## src/rtl/sram_stream_reader.sv

```systemverilog
// Burst read controller for a 1W1R SRAM macro; streams words on valid/ready.
// Optional stall counter output enabled with `define SRAM_RD_PERF_CNT_EN.
module sram_stream_reader #(
    parameter int DATA_WIDTH = 32,
    parameter int ADDR_WIDTH = 8,
    parameter int FIFO_DEPTH = 2
) (
    input  logic                  clk,
    input  logic                  rst,
    input  logic                  cmd_valid,
    output logic                  cmd_ready,
    input  logic [ADDR_WIDTH-1:0] cmd_addr,
    input  logic [ADDR_WIDTH:0]   cmd_len,
    output logic                  sram_csb,
    output logic [ADDR_WIDTH-1:0] sram_addr,
    input  logic [DATA_WIDTH-1:0] sram_dout,
    output logic                  m_valid,
    input  logic                  m_ready,
    output logic [DATA_WIDTH-1:0] m_data,
    output logic                  m_last,
    output logic                  busy,
`ifdef SRAM_RD_PERF_CNT_EN
    output logic [31:0]           stall_cnt,
`endif
    output logic                  done
);

    localparam int PW = (FIFO_DEPTH > 1) ? $clog2(FIFO_DEPTH) : 1;
    localparam int CW = PW + 1;

    typedef enum logic [1:0] {
        IDLE,
        ISSUE,
        DRAIN
    } state_e;

    state_e                state_q;
    logic [ADDR_WIDTH-1:0] rd_addr_q;
    logic [ADDR_WIDTH-1:0] addr_q;
    logic [ADDR_WIDTH:0]   len_q;
    logic [ADDR_WIDTH:0]   issued_q;
    logic                  infl_q;
    logic                  infl_last_q;
    logic                  done_q;

    logic [DATA_WIDTH-1:0] mem_q  [FIFO_DEPTH];
    logic                  last_q [FIFO_DEPTH];
    logic [PW-1:0]         wr_ptr_q;
    logic [PW-1:0]         rd_ptr_q;
    logic [CW-1:0]         count_q;
    logic [CW-1:0]         count_d;

    logic          accept;
    logic          pop;
    logic [CW-1:0] occ;
    logic          slot_free;
    logic          issue;
    logic          issue_last;

    assign accept     = cmd_valid & cmd_ready;
    assign pop        = m_valid & m_ready;
    assign occ        = count_q + CW'(infl_q);
    // A pop this cycle frees a slot for the read issued this cycle.
    assign slot_free  = (occ < CW'(FIFO_DEPTH)) | pop;
    assign issue      = ~rst & (state_q == ISSUE) & slot_free;
    assign issue_last = (issued_q == len_q - 1'b1);

    assign sram_csb  = ~issue;
    assign sram_addr = issue ? rd_addr_q : addr_q;
    assign cmd_ready = (state_q == IDLE);
    assign busy      = (state_q != IDLE);
    assign done      = done_q;
    assign m_valid   = (count_q != '0);
    assign m_data    = mem_q[rd_ptr_q];
    assign m_last    = last_q[rd_ptr_q];

    always_ff @(posedge clk) begin
        if (rst) begin
            state_q     <= IDLE;
            rd_addr_q   <= '0;
            addr_q      <= '0;
            len_q       <= '0;
            issued_q    <= '0;
            infl_q      <= 1'b0;
            infl_last_q <= 1'b0;
            done_q      <= 1'b0;
        end else begin
            done_q      <= 1'b0;
            infl_q      <= issue;
            infl_last_q <= issue & issue_last;
            if (issue) begin
                addr_q    <= rd_addr_q;
                rd_addr_q <= rd_addr_q + 1'b1;
                issued_q  <= issued_q + 1'b1;
            end
            unique case (state_q)
                IDLE: begin
                    if (accept && cmd_len != '0) begin
                        rd_addr_q <= cmd_addr;
                        len_q     <= cmd_len;
                        issued_q  <= '0;
                        state_q   <= ISSUE;
                    end
                end
                ISSUE: begin
                    if (issue && issue_last) begin
                        state_q <= DRAIN;
                    end
                end
                DRAIN: begin
                    if (pop && m_last) begin
                        state_q <= IDLE;
                        done_q  <= 1'b1;
                    end
                end
                default: state_q <= IDLE;
            endcase
        end
    end

    // Word read last cycle is on sram_dout now; capture it unmodified.
    always_comb begin
        count_d = count_q + CW'(infl_q) - CW'(pop);
    end

    always_ff @(posedge clk) begin
        if (rst) begin
            for (int i = 0; i < FIFO_DEPTH; i++) begin
                mem_q[i]  <= '0;
                last_q[i] <= 1'b0;
            end
            wr_ptr_q <= '0;
            rd_ptr_q <= '0;
            count_q  <= '0;
        end else begin
            if (infl_q) begin
                mem_q[wr_ptr_q]  <= sram_dout;
                last_q[wr_ptr_q] <= infl_last_q;
                wr_ptr_q         <= wr_ptr_q + 1'b1;
            end
            if (pop) begin
                rd_ptr_q <= rd_ptr_q + 1'b1;
            end
            count_q <= count_d;
        end
    end

`ifdef SRAM_RD_PERF_CNT_EN
    logic [31:0] stall_q;

    always_ff @(posedge clk) begin
        if (rst) begin
            stall_q <= '0;
        end else if (accept) begin
            stall_q <= '0;
        end else if (m_valid && !m_ready && stall_q != '1) begin
            stall_q <= stall_q + 1'b1;
        end
    end

    assign stall_cnt = stall_q;
`endif

endmodule

```

## config.mk

```make
export PLATFORM = ihp-sg13g2
export DESIGN_NAME = sram_stream_reader
export DESIGN_NICKNAME = d
export VERILOG_FILES = /design/src/rtl/sram_stream_reader.sv
export SDC_FILE = /design/constraint.sdc
export NUM_CORES = 1
export LEC_CHECK = 0
export BUFFER_PORTS_ARGS = -buffer_cell sg13g2_buf_4
export CELL_PAD_IN_SITES_DETAIL_PLACEMENT = 1
export CELL_PAD_IN_SITES_GLOBAL_PLACEMENT = 1
export CORE_MARGIN = 35
export CORE_UTILIZATION = 49
export CTS_CLUSTER_SIZE = 7
export DETAILED_ROUTE_END_ITERATION = 12
export PLACE_DENSITY_LB_ADDON = 0.1
export SYNTH_ARGS = -nofsm -noshare
export SYNTH_HDL_FRONTEND = slang
export SYNTH_SLANG_ARGS = --single-unit
```

## constraint.sdc

```tcl
create_clock -name clk -period 4.05 [get_ports clk]
set_clock_uncertainty 0.05 [all_clocks]
set_input_delay 0.6075 -clock clk [delete_from_list [all_inputs] [get_ports clk]]
set_output_delay 0.6075 -clock clk [all_outputs]
set_load 0.01 [all_outputs]
```

== Yosys cells after proc, flatten, opt, wreduce, memory -nomap -nowiden ==
Memories as Yosys holds them, arrays and structs flattened. A register that Yosys moved wholly into a read port is not among the register bits.
Cells that the tools add are included.

* Register bits after elaboration: 43
* Memory bits (writable): 66
* Input bits: 53
* Word-level logic and storage cells: 75
* Memories: 2

* $add $sub $neg: 7
* $lt $le $gt $ge: 1
* Equal/unequal tests: 6
* Muxes and demuxes: 27
* Bitwise operators: 9
* Reduce and logical (&&, ||, !) cells: 12

{| class="wikitable"
|+ Memory list
! name !! words !! bits a word !! read ports !! clocked after Yosys merged registers in !! wr ports !! line !! text
|-
| mem_q || 2 || 32 || 1 || 1 || 2 || 46 || <nowiki>logic [DATA_WIDTH-1:0] mem_q [FIFO_DEPTH];</nowiki>
|-
| last_q || 2 || 1 || 1 || 1 || 2 || 47 || <nowiki>logic last_q [FIFO_DEPTH];</nowiki>
|}

{| class="wikitable"
|+ Operator list
! operator !! number
|-
| two-way mux 32 bit || 1
|-
| two-way mux 8 bit || 4
|-
| OR reduction 32 bit || 1
|-
| two-way mux 9 bit || 3
|-
| two-way mux 1 bit || 15
|-
| adder 9 x 1 -> 9 bit (second input constant) || 1
|-
| == test 9 bit || 1
|-
| nonzero test 9 bit || 1
|-
| subtractor 9 x 1 -> 9 bit (second input constant) || 1
|-
| adder 8 x 1 -> 8 bit (second input constant) || 1
|-
| two-way mux 2 bit || 3
|-
| one-hot mux 2 bit (3 select lines) || 1
|-
| bitwise AND 1 bit || 5
|-
| inequality test 2 x 1 -> 1 bit (second input constant) || 2
|-
| nonzero test 2 bit || 2
|-
| logical AND 1 bit || 3
|-
| inverter 1 bit || 3
|-
| AND reduction 3 bit || 1
|-
| adder 1 bit (second input constant) || 2
|-
| adder 2 x 1 -> 2 bit || 1
|-
| == test 2 x 1 -> 1 bit (second input constant) || 1
|-
| == test 2 bit (second input constant) || 1
|-
| logical NOT 2 bit || 1
|-
| less-than comparator 2 bit (second input constant) || 1
|-
| other kinds (6) || 6
|}

== Logic depth before layout (Yosys ltp) ==
Gate-level depths: netlist (run 1).

* Word-level depth: 7
* Gate-level depth with buffers: 10
* Gate-level depth less buffers: 7

== Worst setup path after synthesis (run 1) ==
No wires, ideal clock.

* Kind: input-to-output
* From: input m_ready
* To: output sram_addr[1]
* Arrival: 1372 ps
* Slack: 2020 ps
* Stages on the path: 8
* Buffers on the path: 3
* Cells stage by stage: buf_8 -> or2_1 -> mux2_2 -> and2_1 -> buf_2 -> inv_2 -> buf_8 -> mux2_1

* Cells in the longest elaborated chain, start to end: 4

{| class="wikitable"
|+ RTL lines
! element !! line !! text
|-
| start: declaration || 18 || <nowiki>input logic m_ready,</nowiki>
|-
| bitwise AND 1 bit || 61 || <nowiki>assign pop = m_valid & m_ready;</nowiki>
|-
| bitwise OR 1 bit || 64 || <nowiki>assign slot_free = (occ < CW'(FIFO_DEPTH)) | pop;</nowiki>
|-
| bitwise AND 1 bit || 65 || <nowiki>assign issue = ~rst & (state_q == ISSUE) & slot_free;</nowiki>
|-
| two-way mux 8 bit || -- ||
|-
| end: declaration || 15 || <nowiki>output logic [ADDR_WIDTH-1:0] sram_addr,</nowiki>
|}

No other way between the ends.

== Worst setup path after layout (run 1) ==
* From: input m_ready
* To: output sram_addr[3]

The elaborated chain is that of the path after synthesis.

==> flow_summary.yaml, run 1 <==
logic_synthesis:
  yosysTopAreaCell: "dfrbpq_1"
  synth_flop_cell: "dfrbpq_1"
  synth_top_area_share_pct: 55.9
  synth_commonest_cells: "dfrbpq_1 (110), nand2_1 (90), inv_1 (45)"
  syn_avg_cell_area_um2: 17.8
  synth.area.top_cells: "dfrbpq_1 (56%), mux2_1 (7.9%), nand2_1 (6.8%), o21ai_1 (4.0%), a22oi_1 (3.8%)"
  syn-cell-area_um2: 9650
  syn_inst: 542
  yosysWarnings: 1
  synth_most_common_cell: "dfrbpq_1"
  ys_ff_latch: 110
  synth_cell_types: 32
  ys_seq_area_share_pct: 55.9
setup_path:
  cp_cell_sequence: "buf_4 > or2_1 > mux2_2 > and2_1 > inv_2 > buf_1 > mux2_1 > buf_4"
  slowest_delay_ps: 220
  r2r_start: "infl_q"
  crit_path_frequent_cell: "buf_4"
  critPathBufInv: 4
  critPathKind: "in2out"
  end_kind: "output pin"
  cp_max_fo: 7
  crit_family: "buffers and inverters"
  worstPathArrival_ps: 1740
  cp_slowest_cell: "buf_1"
  startpoint: "m_ready"
  critPathLaunchType: "input port"
  required_ps: 3390
grt:
  track_usage_pct: 6.69
  grt_max_degree: 17
  grt_pass1_vias: 4639
  grt_first_pass_wirelength_um: 34100
  grt_overflow: 0
  antenna_found_initial: 0
clocking:
  clock_path_buffers: 2
  cts_tree: "done"
  root_buffer: "buf_8"
  post-cts-setup-buffers: 0
  cts.sinks: 110
  holdBufCountCts: 0
  clk_latency_ps: 290
  ctsResizeCount: 0
  clkSlewWorstSetupHoldPaths_ps: 30
  numCtsBuffers: 17
  cts_htree_levels: 4
outcome:
  violations: "max-fanout violations"
  outcome: "finished with violations"
sta:
  drv_slew: 0
  fin_crit_sh_pct: 59.1
  setup_viol: 0
  tightest_slew_ps: 308
  fmax_ghz: 0.418
  min_period_ps: 2390
  rsz0062_at_grt: "no"
  tns_ps: 0
  slew-limit-headroom_pct: 87.7
  worst_hold_slack_ps: 236
  drv_fanout: 1
  hold_viol_final: 0
flow_run:
  drv_cap: 0
worst_hold_path:
  min-delay-start: "state_q[0]"
  hold_path_class: "reg2reg"
detailed_routing:
  finalWirelength_um: 22100
  ant_nets: 0
  firstDrtPassIters: 4
  drc: 0
  dr_total_vias: 4268
  first_iter_violations: 207
  wl_per_cell_um: 28.7
  routed_via_density: 5.54
power:
  ir_drop_mv: 2.95
  p_leak_nw: 406
  p_total_w: 0.00264
  power_density_nw_per_um2: 211
floorplanning:
  fp.dieW_um: 210
  initial_core_util_pct: 50.6
  tapCellCount: 0
  core_area_um2: 19100
  die_h_um: 210
  rows: 36
  die_area_um2: 44200
  io_pins: 99
finish:
  final_nets: 824
  drive_above_1_share_pct: 16.0
  syn_to_final_growth_pct: 30.1
  n_antenna_cell: 0
  postLayoutCellArea_um2: 12600
  fillCellCount: 1211
placement:
  place_area_um2: 11800
  gp_congestion: 0.546
  port_buffers: 98
  dpl.hpwl_um: 17500
[power breakdown]
group | internal, W | total [W] | switching, W
clock | 0.000592 | 0.000894 | 0.000301
sequential | 0.00152 | 0.00155 | 0.0000217
combinational | 0.0000995 | 0.000204 | 0.000104
[cell families after synthesis]
family	after synthesis	synth area share [%]
other	1	0.0752
AO/OA/AOI/OAI	99	9.97
XOR/XNOR	27	4.06
AND/OR/NAND/NOR	178	15.4
multiplexers	44	8.31
buffers and inverters	83	6.32
flip-flops	110	55.9
[path summary, 6_finish.rpt]
kind | end | slack (ps) | cells past startpoint
worst max-delay path | sram_addr[3] | 1660 | 8
worst min-delay path | done | 240 | 1
worst max register to register | mem_q[1][2] | 2290 | 8
worst min register to register | done | 240 | 1
[area by class of cell]
class	count	area [um2]	share of cell area, %
tie	110	798	6.36
timing repair buffer	138	1710	13.6
clock inverter	2	10.9	0.0867
clock buffer	17	749	5.97
inverter	46	252	2.01
multi-input combinational	348	3640	29.0
sequential	110	5390	42.9
[layout by cell type (no fill, tap or decap), types with 9 or more instances in the layout]
master	synthesis	layout
a22oi_1	34	34
nor3_1	9	9
buf_1	21	40
xnor2_1	15	15
nand2_1	90	90
o21ai_1	43	43
xor2_1	12	12
dfrbpq_1	110	110
buf_4	3	98
nor2_1	25	25
tiehi	1	110
inv_1	45	47
nand3_1	9	9
mux2_1	42	42
and2_1	12	12
buf_16	0	16
a21oi_1	21	21
[state kept, by name, indices dropped and copies added, names as in the netlist, 2 cells and up, named ones only]
| signal | cells |
|---|---|
| last_q | 2 |
| issued_q | 9 |
| mem_q | 64 |
| addr_q | 8 |
| rd_addr_q | 8 |
| state_q | 2 |
| count_q | 2 |
| len_q | 9 |
[through the flow]
stage | cells | utilization [%] | setup slack [ps]
6_report | 771 | 65.8 | 1660
2_1_floorplan | 651 | - | 2020
5_1_grt | 771 | 65.8 | 1550
3_5_place_dp | 752 | 61.8 | 1660
3_3_place_gp | 752 | 61.8 | 1710
4_1_cts | 771 | 65.8 | 1650
[layer usage]
metal	vias to the layer above	global-route usage [%]	routed length (um)
Metal1	2250	-	-
Metal2	1934	18.4	13300
Metal3	82	9.29	8320
Metal4	2	0	522
Metal5	-	0	0
[worst register-to-register path, stage by stage (launching register included)]
cell and delay (ps):
dfrbpq_1 260, inv_1 120, nor3_1 280, buf_1 230, buf_1 180, buf_1 160, buf_1 210, nand2_1 100
o21ai_1 50
No activity file was read; power rests on OpenSTA's default activity.
==> run 2, diff against run 1 <==
--- a/config.mk
+++ b/config.mk
@@ -5,11 +5,12 @@
 export SDC_FILE = /design/constraint.sdc
 export NUM_CORES = 1
 export LEC_CHECK = 0
+export ABC_AREA = 1
 export BUFFER_PORTS_ARGS = -buffer_cell sg13g2_buf_4
 export CELL_PAD_IN_SITES_DETAIL_PLACEMENT = 1
 export CELL_PAD_IN_SITES_GLOBAL_PLACEMENT = 1
 export CORE_MARGIN = 35
-export CORE_UTILIZATION = 49
+export CORE_UTILIZATION = 40
 export CTS_CLUSTER_SIZE = 7
 export DETAILED_ROUTE_END_ITERATION = 12
 export PLACE_DENSITY_LB_ADDON = 0.1
==> constraint.sdc (replaced) <==
create_clock -name clk -period 2.19 [get_ports clk]
set_clock_uncertainty 0.05 [all_clocks]
set_input_delay 0.3285 -clock clk [delete_from_list [all_inputs] [get_ports clk]]
set_output_delay 0.3285 -clock clk [all_outputs]
set_load 0.01 [all_outputs]
==> flow_summary.yaml, run 2 <==
setup_path:
  critPathBufInv: 4
  r2r_start: "state_q[0]"
  cp_max_fo: 8
  critPathLaunchType: "flip-flop"
  r2r-end: "rd_addr_q[7]"
  required_ps: 1810
  crit_path_frequent_cell: "nand2_1"
  crit_cells: 10
  ff2ff_setup_slack_ps: 600
  crit_family: "buffers and inverters"
  worst_r2r_path_depth: 8
  worstPathArrival_ps: 1540
  cp_cell_sequence: "nand2_1 > nand2_1 > nand3_1 > nand2_1 > buf_1 > buf_1 > nor2_1 > a21oi_1 > inv_1 > buf_4"
  slowest_delay_ps: 220
  end_kind: "output pin"
  cp_slowest_cell: "dfrbpq_1"
  critPathKind: "reg2out"
detailed_routing:
  drc: 0
  ant_nets: 0
  finalWirelength_um: 21000
  wl_per_cell_um: 23.9
  dr_total_vias: 4483
  route.metal4.wl_um: 232
  metal3_length_um: 8520
  wl_metal2_um: 12300
  routed_via_density: 5.09
  first_iter_violations: 153
  firstDrtPassIters: 7
logic_synthesis:
  synth_top_area_share_pct: 56.1
  yosysWarnings: 1
  syn_avg_cell_area_um2: 14.9
  synth.area.top_cells: "dfrbpq_1 (56%), o21ai_1 (11%), nand2_1 (11%), inv_1 (6.1%), a21oi_1 (2.8%)"
  yosysTopAreaCell: "dfrbpq_1"
  synth_flop_cell: "dfrbpq_1"
  synth_most_common_cell: "nand2_1"
  synth_commonest_cells: "nand2_1 (143), o21ai_1 (119), dfrbpq_1 (110)"
  syn-cell-area_um2: 9610
  ys_seq_area_share_pct: 56.1
  ys_ff_latch: 110
  synth_cell_types: 27
  syn_inst: 644
sta:
  rsz0062_at_grt: "no"
  hold_viol_final: 0
  min_period_ps: 1920
  setup_viol: 0
  slew-limit-headroom_pct: 86.1
  fmax_ghz: 0.521
  drv_fanout: 1
  tns_ps: 0
  fin_crit_sh_pct: 87.6
  fin_ws_ps: 272
  drv_slew: 0
  tightest_slew_ps: 350
finish:
  drive_above_1_share_pct: 14.3
  layout_commonest_cell: "nand2_1"
  top_register: "mem_q"
  mostFrequentLayoutCells: "nand2_1 (143), o21ai_1 (119), inv_1 (110), dfrbpq_1 (110), tiehi (110)"
  final_nets: 933
  syn_to_final_growth_pct: 31.6
  reg_top3: "mem_q: 64 flops, issued_q: 9 flops, len_q: 9 flops"
  largest_reg_flops: 64
  fillCellCount: 1615
  n_antenna_cell: 0
floorplanning:
  die_h_um: 225
  initial_core_util_pct: 41.1
  tapCellCount: 0
  fp.dieW_um: 225
  die_area_um2: 50600
  rows: 40
  io_pins: 99
  core_area_um2: 23400
grt:
  grt_first_pass_wirelength_um: 32600
  grt_overflow: 0
  grt_pass1_vias: 4833
  antenna_found_initial: 0
  grt_max_degree: 17
  track_usage_pct: 5.58
clocking:
  numCtsBuffers: 17
  cts_tree: "done"
  post-cts-setup-buffers: 0
  clock_path_buffers: 2
  cts.sinks: 110
  clk_latency_ps: 300
  ctsResizeCount: 0
  root_buffer: "buf_8"
  holdBufCountCts: 0
  cts_htree_levels: 4
  clkSlewWorstSetupHoldPaths_ps: 30
power:
  power_density_nw_per_um2: 392
  pwr-share-seq_pct: 57.7
  p_leak_nw: 656
  ir_drop_mv: 20.0
  pwr-share-comb_pct: 8.9
  p_int_w: 0.00411
  swShare_pct: 17.1
  p_sw_w: 0.000849
  p_total_w: 0.00496
  clkPwrFrac_pct: 33.3
placement:
  pre_cts_ws_ps: 449
  port_buffers: 98
  gp_congestion: 0.526
  dpl.hpwl_um: 17500
worst_hold_path:
  min-delay-start: "sram_dout[20]"
  hold_end: "mem_q[0][20]"
  hold_path_class: "in2reg"
  hold-path-cell-count: 3
outcome:
  outcome: "finished with violations"
  violations: "max-fanout violations"
flow_run:
  drv_cap: 0
-- run 2: changes by cell type in the layout (fill, tap and decap cells not counted), moves of 6 or more --
cell / delta
nand3_1: +6
inv_1: +63
nand2_1: +53
and2_1: -11
a22oi_1: -33
mux2_1: -42
xor2_1: -9
xnor2_1: -6
o21ai_1: +76
a21oi_1: +9
nor2_1: +8
-- run 2: power by group through the flow --
stage | Clock, W | Combinational (W) | Sequential, W
6_report | 0.00165 | 0.000444 | 0.00287
5_1_grt | 0.00176 | 0.000503 | 0.00287
4_1_cts | 0.00169 | 0.000450 | 0.00287
3_5_place_dp | 0 | 0.000447 | 0.00289
3_3_place_gp | 0 | 0.000435 | 0.00289
2_1_floorplan | 0 | 0.000252 | 0.00288
-- run 2: cells by family after synthesis --
| logic type | after synthesis | synth area share [%] |
|---|---|---|
| and+or+nand+nor | 231 | 19.2 |
| AOI/OAI and AO/OA | 151 | 14.3 |
| buffers and inverters | 139 | 8.53 |
| DFF | 110 | 56.1 |
| xor gates and xnor gates | 12 | 1.81 |
| other | 1 | 0.0755 |
-- run 2: how the worst max path moves through the flow --
stage / startpoint / endpoint / slack [ps]
final: count_q[0] / sram_addr[7] / 270
after global routing: count_q[0] / sram_addr[7] / 90
after CTS: count_q[0] / sram_addr[7] / 220
after detailed placement: rst / mem_q[0][12] / 450
after global placement: rst / mem_q[0][23] / 480
after floorplan: rst / sram_addr[1] / 750
-- run 2: layout make-up --
| type | count | area, um2 | area share (%) |
|---|---|---|---|
| Sequential cell | 110 | 5390 | 42.6 |
| Multi-Input combinational cell | 394 | 3400 | 26.8 |
| Timing Repair Buffer | 138 | 1710 | 13.5 |
| Tie cell | 110 | 798 | 6.31 |
| Clock buffer | 17 | 749 | 5.92 |
| Inverter | 109 | 595 | 4.70 |
| Clock inverter | 2 | 10.9 | 0.0860 |
-- run 2: routing by layer --
layer,part of all wire (%),vias to the layer above,global-route usage [%]
Metal1,-,2472,-
Metal2,58,1982,14.5
Metal3,41,27,8.41
Metal4,1.1,2,0.0505
Metal5,0.0048,-,0
-- run 2: tightest hold or removal path: stages --
cell and delay (ps):
buf_4 60, nand2_1 40, o21ai_1 40
-- run 2: metrics by stage --
step | util (%) | hold WS [ps] | std cells | area, um2
floorplan | - | 213 | 753 | 10400
CTS | 54.1 | 124 | 880 | 12700
global route | 54.1 | 104 | 880 | 12700
finish | 54.1 | 144 | 880 | 12700
global placement | 50.9 | 225 | 861 | 11900
detailed placement | 50.9 | 225 | 861 | 11900
